==> config.mk <==
export PLATFORM = ihp-sg13g2
export DESIGN_NAME = data_plane_tx
export DESIGN_NICKNAME = d
export VERILOG_FILES = /design/src/rtl/dp_pkg.sv /design/src/rtl/dp_tx_stack.sv /design/src/rtl/data_plane_tx.sv
export SDC_FILE = /design/constraint.sdc
export NUM_CORES = 1
export LEC_CHECK = 0
export BUFFER_PORTS_ARGS = -buffer_cell sg13g2_buf_4
export CAP_MARGIN = 20
export CORE_MARGIN = 24
export CORE_UTILIZATION = 60
export DETAILED_ROUTE_END_ITERATION = 16
export PLACE_DENSITY = 0.82
export SYNTH_ARGS = -nofsm -noshare
export SYNTH_HDL_FRONTEND = slang
export SYNTH_HIERARCHICAL = 1
export SYNTH_SLANG_ARGS = --single-unit
==> constraint.sdc <==
create_clock -name clk -period 2 [get_ports clk]
set_input_delay 0 -clock clk [delete_from_list [all_inputs] [get_ports clk]]
set_output_delay 0 -clock clk [all_outputs]
set_load 0.01 [all_outputs]
==> src/rtl/dp_pkg.sv <==
// Shared data-plane types and constants.
// The data-plane receiver uses the same packet type, IDLE_ID and PKT_LEN.
package dp_pkg;

  localparam int          PKT_LEN       = 5;
  localparam logic [15:0] IDLE_ID       = 16'hFFFF;
  localparam int          GRANT_TIMEOUT = 1000;

  typedef struct packed {
    logic [15:0] dest;
    logic [15:0] data;
  } dp_packet_t;

  typedef enum logic [1:0] {
    ST_IDLE,
    ST_WAIT_GRANT,
    ST_SEND,
    ST_DONE
  } tx_state_e;

  function automatic dp_packet_t idle_packet();
    dp_packet_t p;
    p.dest = IDLE_ID;
    p.data = 16'h0000;
    return p;
  endfunction

endpackage

==> src/rtl/dp_tx_stack.sv <==
// LIFO word stack for the data-plane transmitter.
// top_data always shows mem[sp-1], which is the next word to pop.
module dp_tx_stack #(
  parameter int DEPTH = 16,
  parameter int W     = 16,
  parameter int LW    = $clog2(DEPTH) + 1
) (
  input  logic          clk,
  input  logic          rst,
  input  logic          push,
  input  logic          pop,
  input  logic [W-1:0]  wdata,
  output logic [W-1:0]  top_data,
  output logic          full,
  output logic          empty,
  output logic [LW-1:0] level
);

  localparam int AW = $clog2(DEPTH);

  logic [W-1:0]  mem [DEPTH];
  logic [LW-1:0] sp;
  logic [LW-1:0] sp_m1;

  assign sp_m1    = sp - LW'(1);
  assign full     = (sp == LW'(DEPTH));
  assign empty    = (sp == '0);
  assign level    = sp;
  assign top_data = mem[sp_m1[AW-1:0]];

  always_ff @(posedge clk) begin
    if (push && !full) begin
      mem[sp[AW-1:0]] <= wdata;
    end
  end

  // A push beats a pop if both ever arrive together.
  always_ff @(posedge clk) begin
    if (rst) begin
      sp <= '0;
    end else if (push && !full) begin
      sp <= sp + LW'(1);
    end else if (pop && !empty) begin
      sp <= sp_m1;
    end
  end

endmodule

==> src/rtl/data_plane_tx.sv <==
// Data-plane transmitter: stacks GPP words and sends PKT_LEN-word packets once granted.
// Optional macro DP_TX_GRANT_TIMEOUT_EN makes WAIT_GRANT give up after GRANT_TIMEOUT cycles.
//
// state       | meaning
// ST_IDLE     | stack open for pushes, bus idle, waiting for tx_start
// ST_WAIT_GRANT | destination latched, bus idle, waiting for tx_grant
// ST_SEND     | one packet per cycle, PKT_LEN beats, stack locked
// ST_DONE     | bus idle, completion flag high for this cycle
module data_plane_tx
  import dp_pkg::*;
#(
  parameter int DEPTH = 16
) (
  input  logic                     clk,
  input  logic                     rst,
  input  logic [15:0]              node_id,
  input  logic                     gpp_wr_dp,
  input  logic [15:0]              gpp_data_in,
  input  logic                     tx_start,
  input  logic [15:0]              tx_dest_id,
  input  logic                     tx_grant,
  output logic [31:0]              data_tx_packet,
  output logic                     tx_busy,
  output logic                     data_tx_complete_flag,
  output logic                     tx_reject,
  output logic [$clog2(DEPTH):0]   tx_level
);

  localparam int LW = $clog2(DEPTH) + 1;
  localparam int BW = $clog2(PKT_LEN);

  tx_state_e     state_q, state_d;
  dp_packet_t    pkt_q, pkt_d;
  logic [15:0]   dest_q, dest_d;
  logic [BW-1:0] beat_q, beat_d;
  logic          reject_q, reject_d;
  logic          push, pop;
  logic          start_ok;
  logic [15:0]   top_data;
  logic          full, empty;
  logic [LW-1:0] level;

`ifdef DP_TX_GRANT_TIMEOUT_EN
  logic [15:0]   tmr_q, tmr_d;
`endif

  dp_tx_stack #(.DEPTH(DEPTH), .W(16), .LW(LW)) u_stack (
    .clk      (clk),
    .rst      (rst),
    .push     (push),
    .pop      (pop),
    .wdata    (gpp_data_in),
    .top_data (top_data),
    .full     (full),
    .empty    (empty),
    .level    (level)
  );

  // Start is judged on the pre-push level, so a same-cycle push never counts.
  assign start_ok = (level >= LW'(PKT_LEN)) && (tx_dest_id != node_id) &&
                    (tx_dest_id != IDLE_ID);
  assign push     = gpp_wr_dp && (state_q == ST_IDLE);

  always_comb begin
    state_d  = state_q;
    pkt_d    = pkt_q;
    dest_d   = dest_q;
    beat_d   = beat_q;
    reject_d = 1'b0;
    pop      = 1'b0;
`ifdef DP_TX_GRANT_TIMEOUT_EN
    tmr_d    = tmr_q;
`endif
    unique case (state_q)
      ST_IDLE: begin
        if (tx_start) begin
          if (start_ok) begin
            dest_d  = tx_dest_id;
            state_d = ST_WAIT_GRANT;
`ifdef DP_TX_GRANT_TIMEOUT_EN
            tmr_d   = 16'(GRANT_TIMEOUT - 1);
`endif
          end else begin
            reject_d = 1'b1;
          end
        end
      end
      ST_WAIT_GRANT: begin
        if (tx_grant) begin
          state_d    = ST_SEND;
          pkt_d.dest = dest_q;
          pkt_d.data = top_data;
          pop        = 1'b1;
          beat_d     = '0;
        end
`ifdef DP_TX_GRANT_TIMEOUT_EN
        else if (tmr_q == '0) begin
          state_d  = ST_IDLE;
          reject_d = 1'b1;
        end else begin
          tmr_d = tmr_q - 16'd1;
        end
`endif
      end
      ST_SEND: begin
        // The packet for each beat is loaded on the edge that enters it.
        if (beat_q == BW'(PKT_LEN - 1)) begin
          state_d = ST_DONE;
          pkt_d   = idle_packet();
        end else begin
          pkt_d.dest = dest_q;
          pkt_d.data = top_data;
          pop        = 1'b1;
          beat_d     = beat_q + BW'(1);
        end
      end
      ST_DONE: begin
        state_d = ST_IDLE;
      end
      default: begin
        state_d = ST_IDLE;
        pkt_d   = idle_packet();
      end
    endcase
  end

  always_ff @(posedge clk) begin
    if (rst) begin
      state_q  <= ST_IDLE;
      pkt_q    <= idle_packet();
      dest_q   <= IDLE_ID;
      beat_q   <= '0;
      reject_q <= 1'b0;
    end else begin
      state_q  <= state_d;
      pkt_q    <= pkt_d;
      dest_q   <= dest_d;
      beat_q   <= beat_d;
      reject_q <= reject_d;
    end
  end

`ifdef DP_TX_GRANT_TIMEOUT_EN
  always_ff @(posedge clk) begin
    if (rst) begin
      tmr_q <= '0;
    end else begin
      tmr_q <= tmr_d;
    end
  end
`endif

  assign data_tx_packet        = pkt_q;
  assign tx_busy               = (state_q != ST_IDLE);
  assign data_tx_complete_flag = (state_q == ST_DONE);
  assign tx_reject             = reject_q;
  assign tx_level              = level;

endmodule

# Word-level counts from Yosys, hierarchy flattened
# Memories as Yosys holds them, arrays and structs flattened.
# Index checks and enable logic that the tools add are counted.
[totals] regBits=59 elab_cells=62 ram_bits=256 output_inout_bits=40 n_memories=1 input_bits=53
[memory_table] memory="u_stack.mem" words=16 width=16 rd=1 rd_clocked_by_memory_dff=0 wr=1 line="dp_tx_stack.sv:21" rtl="logic [W-1:0] mem [DEPTH];"
[classes] n_mux=19 reduce_logical=17 n_eq_ne=12 n_addsub=3 n_lt_le_gt_ge=1 bitwise_logic=2
[ops] operator="$mux W32" count=2
[ops] operator="$pmux W32 S2" count=1
[ops] operator="$ne A16 B16 Y1" count=1
[ops] operator="$ne A16 B16 Y1 const B" count=1
[ops] operator="$mux W5" count=2
[ops] operator="$ne A2 B2 Y1 const B" count=5
[ops] operator="$mux W2" count=4
[ops] operator="$pmux W2 S4" count=1
[ops] operator="$mux W3" count=2
[ops] operator="$pmux W3 S2" count=1
[ops] operator="$reduce_and A3 Y1" count=2
[ops] operator="$reduce_bool A2 Y1" count=3
[ops] operator="$add A5 B1 Y5 const B" count=1
[ops] operator="$eq A5 B5 Y1 const B" count=1
[ops] operator="$ge A5 B3 Y1 const B" count=1
[ops] operator="$logic_and A1 B1 Y1" count=5
[ops] operator="$logic_not A5 Y1" count=1
[ops] operator="$mux W1" count=5
[ops] operator="$sub A5 B1 Y5 const B" count=1
[ops] operator="$eq A2 B2 Y1 const B" count=2
[ops] operator="$reduce_and A4 Y1" count=1
[ops] operator="$add A3 B1 Y3 const B" count=1
[ops] operator="$eq A3 B3 Y1 const B" count=1
[ops] operator="$reduce_or A3 Y1" count=1
[ops] operator="other kinds (6)" count=8

# Logic depth before layout (Yosys ltp)
# Gate-level depths: netlist of the first run.
[depth] ltp_word=6 depth_mapped=11 depth_no_buf=9

# Modules after synthesis
# Netlist of the first run, hierarchy kept.
[by_module_without_submodules] module="dp_tx_stack" seq_area_each_um2=12786.1 cells_each=789 instances=1 area_per_inst_um2=22491.2
[by_module_without_submodules] module="data_plane_tx" seq_area_each_um2=2645.4 cells_each=263 instances=1 area_per_inst_um2=4851.1

# Least setup slack after synthesis of the first run
# OpenSTA, ideal clock, no wires.
[synth_timing] path_type="reg2reg" startpoint="register state_q[0]" endpoint="memory u_stack.mem[8][10]" path_stages_with_launch=12 period_less_slack_ps=1365 setup_time_ps=122 n_path_buf=5 path_slack_ps=635 t_required_ps=1878 arrival_ps=1243 path_cell_list="dfrbpq_1 > buf_2 > nor2_1 > and2_1 > buf_8 > nand2b_2 > or2_1 > buf_2 > nor3_2 > buf_4 > buf_8 > mux2_1"
[synth_between] elab_chain_cells=5
[synth_rtl] item="from (decl)" line="data_plane_tx.sv:32" rtl="tx_state_e state_q, state_d;"
[synth_rtl] item="from (signal assigned)" line="data_plane_tx.sv:135" rtl="state_q <= state_d;"
[synth_rtl] item="$logic_not A2 Y1" line="data_plane_tx.sv:62" rtl="assign push = gpp_wr_dp && (state_q == ST_IDLE);"
[synth_rtl] item="$logic_and A1 B1 Y1" line="data_plane_tx.sv:62"
[synth_rtl] item="named net push" line="data_plane_tx.sv:37" rtl="logic push, pop;"
[synth_rtl] item="$logic_and A1 B1 Y1" line="dp_tx_stack.sv:32" rtl="if (push && !full) begin"
[synth_rtl] item="$mux W1" line="dp_tx_stack.sv:32"
[synth_rtl] item="$mux W1 (not written as such)" line="dp_tx_stack.sv:33" rtl="mem[sp[AW-1:0]] <= wdata;"
[synth_rtl] item="to (decl)" line="dp_tx_stack.sv:21"
# The timed path passes the listed nets, and every way through them passes these cells.

# Worst setup path after layout of the first run
[layout_timing] startpoint="register state_q[1]" endpoint="register u_stack.sp[1], in the netlist u_stack/level[1]"
[layout_between] elab_chain_cells=4 word_cells_on_any_way=9 classes_between="eq/ne (2); mux (2); reduce/logical (5)"
[layout_rtl] item="$eq A2 B2 Y1 (tied with other cells)" line="data_plane_tx.sv:74" rtl="unique case (state_q)"
[layout_rtl] item="$pmux W1 S2 or $logic_and A1 B1 Y1 (tied branches)" line="data_plane_tx.sv:74, data_plane_tx.sv:62"
[layout_rtl] item="$logic_and A1 B1 Y1 (on tied branches)" line="dp_tx_stack.sv:43, dp_tx_stack.sv:41"
[layout_rtl] item="$reduce_bool A2 Y1 (no source line) or $mux W5 (tied branches)"
[layout_rtl] item="to (signal assigned)" line="dp_tx_stack.sv:42" rtl="sp <= sp + LW'(1);"
[layout_rtl] item="to (signal assigned)" line="dp_tx_stack.sv:44" rtl="sp <= sp_m1;"
[layout_rtl] item="to (decl)" line="dp_tx_stack.sv:22" rtl="logic [LW-1:0] sp;"
# Parallel ways exist; a longest one is shown, timed or not.
# A chain may end at the register's enable or synchronous reset.

==> results of run 1 <==
==> metrics by stage <==
stage          utilization, %  instance area (µm²)  setup slack [ps]  cells
2_1_floorplan               -                29610             634.9   1365
3_3_place_gp            69.07                30600             355.9   1486
3_5_place_dp            69.07                30600             321.2   1486
4_1_cts                 74.92                33200             298.9   1568
5_1_grt                 74.92                33200             54.92   1568
6_report                74.92                33200             274.3   1568
==> where the power goes <==
part           internal [mW]  switching, mW
logic                  0.878          0.508
clock network           3.30           1.76
registers               9.35          0.241
total                   13.5           2.51
==> cells in the final DEF (no fill, tap or decap), types with 25 or more instances in the layout <==
master / Yosys / layout
buf_1: 45 / 124
buf_16: 2 / 41
buf_4: 16 / 94
dfrbpq_1: 315 / 315
dlygate4sd3_1: 0 / 32
mux2_1: 274 / 274
mux4_1: 74 / 74
nand2b_1: 25 / 25
nor2_1: 44 / 44
o21ai_1: 25 / 25
or2_1: 50 / 50
tiehi: 2 / 315
==> cell type report <==
type | count | area (µm²)
Multi-Input combinational cell | 618 | 10440
Fill cell | 1743 | 11110
Sequential cell | 315 | 15430
Inverter | 6 | 34.47
Tie cell | 315 | 2286
Timing Repair Buffer | 264 | 2928
Clock buffer | 50 | 2072
==> layer usage <==
metal | vias to the layer above | wire (µm)
Metal3 | 181 | 22460
Metal4 | 6 | 1185
Metal5 | - | 35
Metal1 | 4848 | -
Metal2 | 4282 | 26070
==> registers in the layout, summed over array words and instances (netlist names) <==
| signal | count |
|---|---|
| state_q | 2 |
| beat_q | 3 |
| dest_q | 16 |
| u_stack/mem | 256 |
| data_tx_packet | 32 |
| tx_reject | 1 |
| u_stack/level | 5 |
==> cells by family after synthesis <==
| kind of cell | count (synthesis) |
|---|---|
| compound gates | 66 |
| xor+xnor | 19 |
| buf+inv | 117 |
| flops | 315 |
| mux | 354 |
| other cells | 2 |
| simple gates | 179 |
==> timing repair <==
action / 4_1_cts / 5_1_grt
endpoints found under the hold margin: 52 / 0
hold buffers: 32 / 0
setup endpoints to repair: 0 / 0
resized for setup: 0 / 0
==> critical path: cells and delay by family (launching register included) <==
family / cells / cell delay [ps]
AND/OR/NAND/NOR: 4 / 530
buffers and inverters: 3 / 460
flip-flops: 1 / 170
XOR/XNOR: 1 / 120
AO/OA/AOI/OAI: 2 / 290
==> how the worst max path moves through the flow <==
stage	start	endpoint	slack, ps	cells after the start
4_1_cts	state_q[1]	u_stack/level[2]	300	10
5_1_grt	state_q[1]	u_stack/level[1]	50	10
3_5_place_dp	state_q[1]	u_stack/level[2]	320	10
2_1_floorplan	state_q[0]	u_stack/mem[8][10]	630	11
6_report	state_q[1]	u_stack/level[1]	270	10
3_3_place_gp	u_stack/level[3]	u_stack/mem[11][8]	360	6
==> reports/metrics.cfg, run 1 <==
[run_status]
outcome=completed

[drt]
ant_nets=0
drcViolationCount=0
vias=9317
viasPerCell=5.942
drtIter0Drc=484
wire_per_inst_um=31.73
first_pass_iters=5
routed_wirelength_um=49750

[pwr]
p_leak_nw=934.1
irDropWorstVdd_mv=4.314
pwr_density_cell_nw_per_um2=483.0
power_mw=16.03

[timing]
worst_pin_slew_ps=469.3
finalCritPeriodShare_pct=86.28
post-route-min-period_ps=1726
setup_viol=0
timing.hold.ws_ps=64.26
slew-limit-headroom_pct=81.28
fin_setup_tns_ps=0
rsz0062_at_grt=false
clock-skew-final_ps=9.893
fmax_mhz=579.5
final-max-slew-violation-count=0
hold_violations=0
drv_fanout=0

[floorplanning]
io_pins=93
core_area_um2=44310
tap_cells=0
dieHeight_um=261.5
initial_core_util_pct=61.71
die_w_um=261.5
placementRows=55
die_area_um2=68370

[cts]
cts_num_sinks=315
clk_latency_ps=310
post-cts-setup-buffers=0
cts-root-buf=buf_8
numCtsBuffers=49
h-tree-depth=3
cts_buffer_depth=3
cts_tree=done
path_clk_slew_ps=30

[yosys]
synthSimpleGateAreaFrac_pct=5.866
synth.most_common_cell=dfrbpq_1
syn_area_um2=27340
netlist.area_leader.share_pct=56.44
synth.top_cells.by_count=dfrbpq_1 (315), mux2_1 (274), mux4_1 (74), or2_1 (50), buf_1 (45)
synth_cells=1052
synthFlopType=dfrbpq_1
synth_compound_area_share_pct=2.386
synth_xor_area_share_pct=1.009
syn_avg_cell_area_um2=25.99
synth.distinct_cells=37
synthTopCellsByArea=dfrbpq_1 (56%), mux2_1 (18%), mux4_1 (10%)
synth_top_area_cell=dfrbpq_1
synth_mux_area_share_pct=28.93
synth_comb_area_leader=multiplexers
synth-seq-area-share_pct=56.44
yosys_warnings=4
ys_seq_elements=315

[critical_path]
crit_fanout=8
arrival_ps=1890
start_kind=flip-flop
cp-end-kind=flip-flop
rr_worst_depth=10
slowest_stage=inv_1
reg2reg_to=u_stack/level[1]
r2r_start=state_q[1]
worstPathRequired_ps=2170
max_stage_delay_ps=210
crit_chain=buf_1 > nor2b_1 > and2_1 > nor2_1 > inv_1 > inv_1 > a21oi_1 > a22oi_1 > xor2_1 > nor2_1
path_class=flip-flop to flip-flop
worst-r2r-setup-slack_ps=270

[global_routing]
grt_overflow_total=0
top_usage_layer=Metal2
gr-usage-metal4_pct=0.03144
grtUsageTotal_pct=9.566
gr-usage-metal2_pct=23.55
antenna_found_initial=0
grt_util_metal3_pct=15.49
grt_max_degree=9
grt_pass1_vias=10147
grt_pass1_wl_um=75930

[min_path]
min_to=u_stack/mem[10][14]
min_path_type=primary input to flip-flop
min_path_cells=3
worstHoldStart=gpp_data_in[14]

[placement]
portBuffers=92
place_congestion=0.4999
detailedPlacementHpwl_um=36190

[job]
maxCapViolCount=0

[finish]
num_antenna_cells=0
syn2layout_area_growth_pct=21.41
nets=1622
drive_gt1_share_pct=10.91

(Power assumes the default switching activity.)
==> inputs of run 2 (changes only) <==
--- a/config.mk
+++ b/config.mk
@@ -11,6 +11,7 @@
 export CORE_UTILIZATION = 60
 export DETAILED_ROUTE_END_ITERATION = 16
 export PLACE_DENSITY = 0.82
+export RECOVER_POWER = 25
 export SYNTH_ARGS = -nofsm -noshare
 export SYNTH_HDL_FRONTEND = slang
 export SYNTH_HIERARCHICAL = 1
==> run 2 against run 1 <==
Compared with the run above:
- final cell count unchanged
- hold slack hardly changed
- die area unchanged
- sequential power hardly changed
- core utilization decreased by 0.51 points
- sequential cell count unchanged
- clock skew down 0.56 ps
- critical endpoint is now u_stack/mem[5][7]
- largest cell class unchanged
==> reports/metrics.cfg, run 2 (synthesis results as in run 1) <==
[pwr]
power_mw=16.03  ; about the same
pwr_density_cell_nw_per_um2=486.3  ; +0.69%
p_leak_nw=937.7  ; +0.39%
irDropWorstVdd_mv=4.314  ; about the same

[critical_path]
start_kind=flip-flop
cp-end-kind=flip-flop
slowest_stage=buf_1
path_class=flip-flop to flip-flop
r2r_start=u_stack/level[3]
crit_fanout=8  ; unchanged
crit_path_frequent_cell=buf_1
worstPathRequired_ps=2180  ; about the same
worst-r2r-setup-slack_ps=210  ; -60 ps
rr_worst_depth=7  ; -3
crit_chain=buf_1 > inv_1 > nand3_1 > nor2_1 > buf_1 > buf_1 > mux2_1
max_stage_delay_ps=280  ; +70 ps
arrival_ps=1970  ; +80 ps
reg2reg_to=u_stack/mem[5][7]

[floorplanning]
tap_cells=0  ; unchanged
initial_core_util_pct=61.71  ; unchanged
die_area_um2=68370  ; unchanged
core_area_um2=44310  ; unchanged
io_pins=93  ; unchanged
placementRows=55  ; unchanged
dieHeight_um=261.5  ; unchanged
die_w_um=261.5  ; unchanged

[min_path]
min_to=u_stack/mem[14][14]
min_path_cells=3  ; unchanged
worstHoldStart=gpp_data_in[14]
min_path_type=primary input to flip-flop

[drt]
routed_wirelength_um=49760  ; about the same
first_pass_iters=4  ; -1
drtIter0Drc=506  ; +4.5%
ant_nets=0  ; unchanged
drcViolationCount=0  ; unchanged
viasPerCell=5.950  ; +0.13%
wire_per_inst_um=31.73  ; about the same
vias=9329  ; +0.13%

[placement]
place_congestion=0.4999  ; unchanged
portBuffers=92  ; unchanged
detailedPlacementHpwl_um=36190  ; unchanged

[finish]
layout_common_cells=dfrbpq_1 (315), tiehi (315), mux2_1 (274)
largest_reg_flops=256  ; unchanged
nets=1622  ; unchanged
syn2layout_area_growth_pct=20.58
num_antenna_cells=0  ; unchanged
fill_cells=1768  ; +1.4%
seq_area_um2=15430  ; unchanged
multiInputGateArea_um2=10440  ; about the same
drive_gt1_share_pct=8.036  ; -2.9 points
utilization_pct=74.41  ; -0.51 points

[timing]
post-route-min-period_ps=1787  ; +61.74 ps
rsz0062_at_grt=false
worst_pin_slew_ps=469.4  ; +0.07629 ps
timing.hold.ws_ps=64.04  ; -0.2183 ps
drv_fanout=0  ; unchanged
finalCritPeriodShare_pct=89.37  ; +3.1 points
fmax_mhz=559.5  ; -3.5%
setup_viol=0  ; unchanged
slew-limit-headroom_pct=81.28  ; about the same
final-max-slew-violation-count=0  ; unchanged
fin_setup_tns_ps=0  ; unchanged
hold_violations=0  ; unchanged
clock-skew-final_ps=9.330  ; -0.5626 ps

[global_routing]
grt_overflow_total=0  ; unchanged
grt_pass1_vias=10147  ; unchanged
antenna_found_initial=0  ; unchanged
grt_max_degree=9  ; unchanged
grtUsageTotal_pct=9.566  ; unchanged
grt_pass1_wl_um=75930  ; unchanged

[job]
maxCapViolCount=0  ; unchanged

[cts]
clk_latency_ps=310  ; about the same
path_clk_slew_ps=20  ; about the same
cts-root-buf=buf_8
cts_num_sinks=315  ; unchanged
cts_hold_buffers=32  ; unchanged
cts_resized=0  ; unchanged
cts_buffer_depth=3  ; unchanged
numCtsBuffers=49  ; unchanged
post-cts-setup-buffers=0  ; unchanged
cts_tree=done
h-tree-depth=3  ; unchanged

[run_status]
outcome=completed

## run 2: worst max-delay path: cells and delay by family, from the launching register on
kind                   cells  cell delay, ps
muxes                      1             200
DFF                        1             250
buffers and inverters      4             880
and+or+nand+nor            2             340
## run 2: worst max path at each step
stage | slack, ps | from | endpoint
after floorplan | 630 | state_q[0] | u_stack/mem[8][10]
after global placement | 360 | u_stack/level[3] | u_stack/mem[11][8]
after detailed placement | 320 | state_q[1] | u_stack/level[2]
after CTS | 300 | state_q[1] | u_stack/level[2]
after global routing | 50 | state_q[1] | u_stack/level[1]
final | 210 | u_stack/level[3] | u_stack/mem[5][7]
## run 2: report_power, final
group          internal (mW)  switching [mW]  total (mW)
Clock                   3.30            1.76        5.06
Sequential              9.35           0.242        9.59
Combinational          0.874           0.509        1.38
Total                   13.5            2.51        16.0
## run 2: metrics by stage
stage / area (µm²) / cells / setup WS (ps)
after floorplan: 29610 / 1365 / 634.9
after global placement: 30600 / 1486 / 355.9
after detailed placement: 30600 / 1486 / 321.2
after CTS: 33200 / 1568 / 298.9
after global routing: 32970 / 1568 / 54.97
final: 32970 / 1568 / 212.6
## run 2: final cells by class
type / count / area share (%)
Clock buffer: 50 / 6.285
Timing Repair Buffer: 264 / 8.211
Inverter: 6 / 0.09906
Sequential cell: 315 / 46.81
Tie cell: 315 / 6.934
Multi-Input combinational cell: 618 / 31.67
## run 2: metal layers
metal	routed length (µm)	track usage (%)
Metal5	76	0
Metal4	1056	0.03144
Metal3	22350	15.49
Metal2	26270	23.55
==> inputs of run 3 (changes only) <==
--- a/config.mk
+++ b/config.mk
@@ -11,7 +11,7 @@
 export CORE_UTILIZATION = 60
 export DETAILED_ROUTE_END_ITERATION = 16
 export PLACE_DENSITY = 0.82
-export RECOVER_POWER = 25
+export RECOVER_POWER = 50
 export SYNTH_ARGS = -nofsm -noshare
 export SYNTH_HDL_FRONTEND = slang
 export SYNTH_HIERARCHICAL = 1
==> run 3 against run 2 <==
Compared with the run above:
- worst setup slack lost 30 ps
- non-clock buffer count unchanged
- fmax is 1.6% lower
- sequential power about the same
- register-to-register slack about the same
- final cell count did not move
- combinational power barely moved
- via count unchanged
- die area did not move
==> reports/metrics.cfg, run 3 (synthesis results as in run 1) <==
[run_status]
outcome=completed

[cts]
cts-root-buf=buf_8
post-cts-setup-buffers=0  ; unchanged
cts_hold_buffers=32  ; unchanged
clk_latency_ps=310  ; about the same
numCtsBuffers=49  ; unchanged
cts_buffer_depth=3  ; unchanged
cts_num_sinks=315  ; unchanged
h-tree-depth=3  ; unchanged
path_clk_slew_ps=20  ; about the same
cts_resized=0  ; unchanged
cts_tree=done

[finish]
syn2layout_area_growth_pct=20.50  ; about the same
utilization_pct=74.37  ; about the same
num_antenna_cells=0  ; unchanged
nets=1622  ; unchanged
fill_cells=1769  ; +0.057%
stdcell_count=1568  ; unchanged
largest_reg_flops=256  ; unchanged
layout_common_cells=dfrbpq_1 (315), tiehi (315), mux2_1 (274)
drive_gt1_share_pct=7.844  ; -0.19 points

[critical_path]
slowest_stage=dlygate4sd3_1
rr_worst_depth=7  ; unchanged
path_class=primary input to flip-flop
crit_chain=dlygate4sd3_1 > buf_1 > xor2_1 > nor4_1 > nand4_1 > nand4_1 > buf_1 > mux2_2
arrival_ps=2010  ; +40 ps
crit_fanout=8  ; unchanged
max_stage_delay_ps=390  ; +110 ps
worst-r2r-setup-slack_ps=210  ; about the same
cp-end-kind=flip-flop
worstPathRequired_ps=2190  ; about the same
r2r_start=u_stack/level[3]
reg2reg_to=u_stack/mem[5][7]
start_kind=primary input

[min_path]
min_to=u_stack/mem[14][14]
min_path_type=primary input to flip-flop
worstHoldStart=gpp_data_in[14]
min_path_cells=3  ; unchanged

[timing]
drv_fanout=0  ; unchanged
timing.hold.ws_ps=64.05  ; +0.01360 ps
slew-limit-headroom_pct=83.83  ; +2.6 points
clock-skew-final_ps=8.233  ; -1.097 ps
setup_viol=0  ; unchanged
worst_pin_slew_ps=405.4  ; -63.97 ps
final-max-slew-violation-count=0  ; unchanged
rsz0062_at_grt=false
fin_setup_tns_ps=0  ; unchanged
fmax_mhz=550.3  ; -1.6%
post-route-min-period_ps=1817  ; +29.79 ps
hold_violations=0  ; unchanged
finalCritPeriodShare_pct=90.86  ; +1.5 points

[drt]
ant_nets=0  ; unchanged
vias=9329  ; unchanged
first_pass_iters=4  ; unchanged
drcViolationCount=0  ; unchanged
wire_per_inst_um=31.74  ; about the same
drtIter0Drc=507  ; +0.20%
routed_wirelength_um=49760  ; about the same
viasPerCell=5.950  ; unchanged

[floorplanning]
tap_cells=0  ; unchanged
core_area_um2=44310  ; unchanged
die_area_um2=68370  ; unchanged
placementRows=55  ; unchanged
die_w_um=261.5  ; unchanged
io_pins=93  ; unchanged
dieHeight_um=261.5  ; unchanged
initial_core_util_pct=61.71  ; unchanged

[placement]
portBuffers=92  ; unchanged
dp_cells=1486  ; unchanged
detailedPlacementHpwl_um=36190  ; unchanged
place_congestion=0.4999  ; unchanged

[global_routing]
grt_overflow_total=0  ; unchanged
grt_pass1_vias=10147  ; unchanged
grt_pass1_wl_um=75930  ; unchanged
grt_max_degree=9  ; unchanged
grtUsageTotal_pct=9.566  ; unchanged
antenna_found_initial=0  ; unchanged

[job]
maxCapViolCount=0  ; unchanged

[pwr]
irDropWorstVdd_mv=4.314  ; about the same
pwr_density_cell_nw_per_um2=486.5  ; about the same
power_mw=16.03  ; about the same
p_leak_nw=938.7  ; about the same

## run 3: cell types whose count changed in the layout (fill, tap and decap cells not counted)
cell / previous run / this run
buf_1: 156 / 159
buf_2: 11 / 9
buf_8: 10 / 9
## run 3: routing by layer
metal	wire length, µm	GRT usage (%)	vias up
Metal5	76	0	-
Metal1	-	-	4851
Metal2	26290	23.55	4297
Metal3	22350	15.49	176
Metal4	1038	0.03144	5
## run 3: worst max-delay path: cells and delay by family
kind                      cells  cell delay, ps
xor gates and xnor gates      1             110
muxes                         1             230
and+or+nand+nor               3             890
buffers and inverters         3             780
## run 3: power breakdown
| part | switching [mW] | internal [mW] | total (mW) |
|---|---|---|---|
| combinational | 0.509 | 0.874 | 1.38 |
| sequential | 0.242 | 9.35 | 9.59 |
| clock | 1.76 | 3.30 | 5.06 |
## run 3: cell type report
class / count / area [µm²] / area share, %
Timing Repair Buffer: 264 / 2687 / 8.155
Clock buffer: 50 / 2072 / 6.289
Inverter: 6 / 32.66 / 0.09912
Multi-Input combinational cell: 618 / 10440 / 31.69
Tie cell: 315 / 2286 / 6.938
Sequential cell: 315 / 15430 / 46.83
## run 3: through the flow
| step | instance area [µm²] | setup slack [ps] |
|---|---|---|
| after floorplan | 29610 | 634.9 |
| after global placement | 30600 | 355.9 |
| after detailed placement | 30600 | 321.2 |
| after CTS | 33200 | 298.9 |
| after global routing | 32950 | 54.97 |
| final | 32950 | 182.8 |
## run 3: worst max path at each step
stage / startpoint / to / slack, ps
after floorplan: state_q[0] / u_stack/mem[8][10] / 630
after global routing: state_q[1] / u_stack/level[1] / 50
after detailed placement: state_q[1] / u_stack/level[2] / 320
final: tx_dest_id[11] / dest_q[3] / 180
after CTS: state_q[1] / u_stack/level[2] / 300
after global placement: u_stack/level[3] / u_stack/mem[11][8] / 360
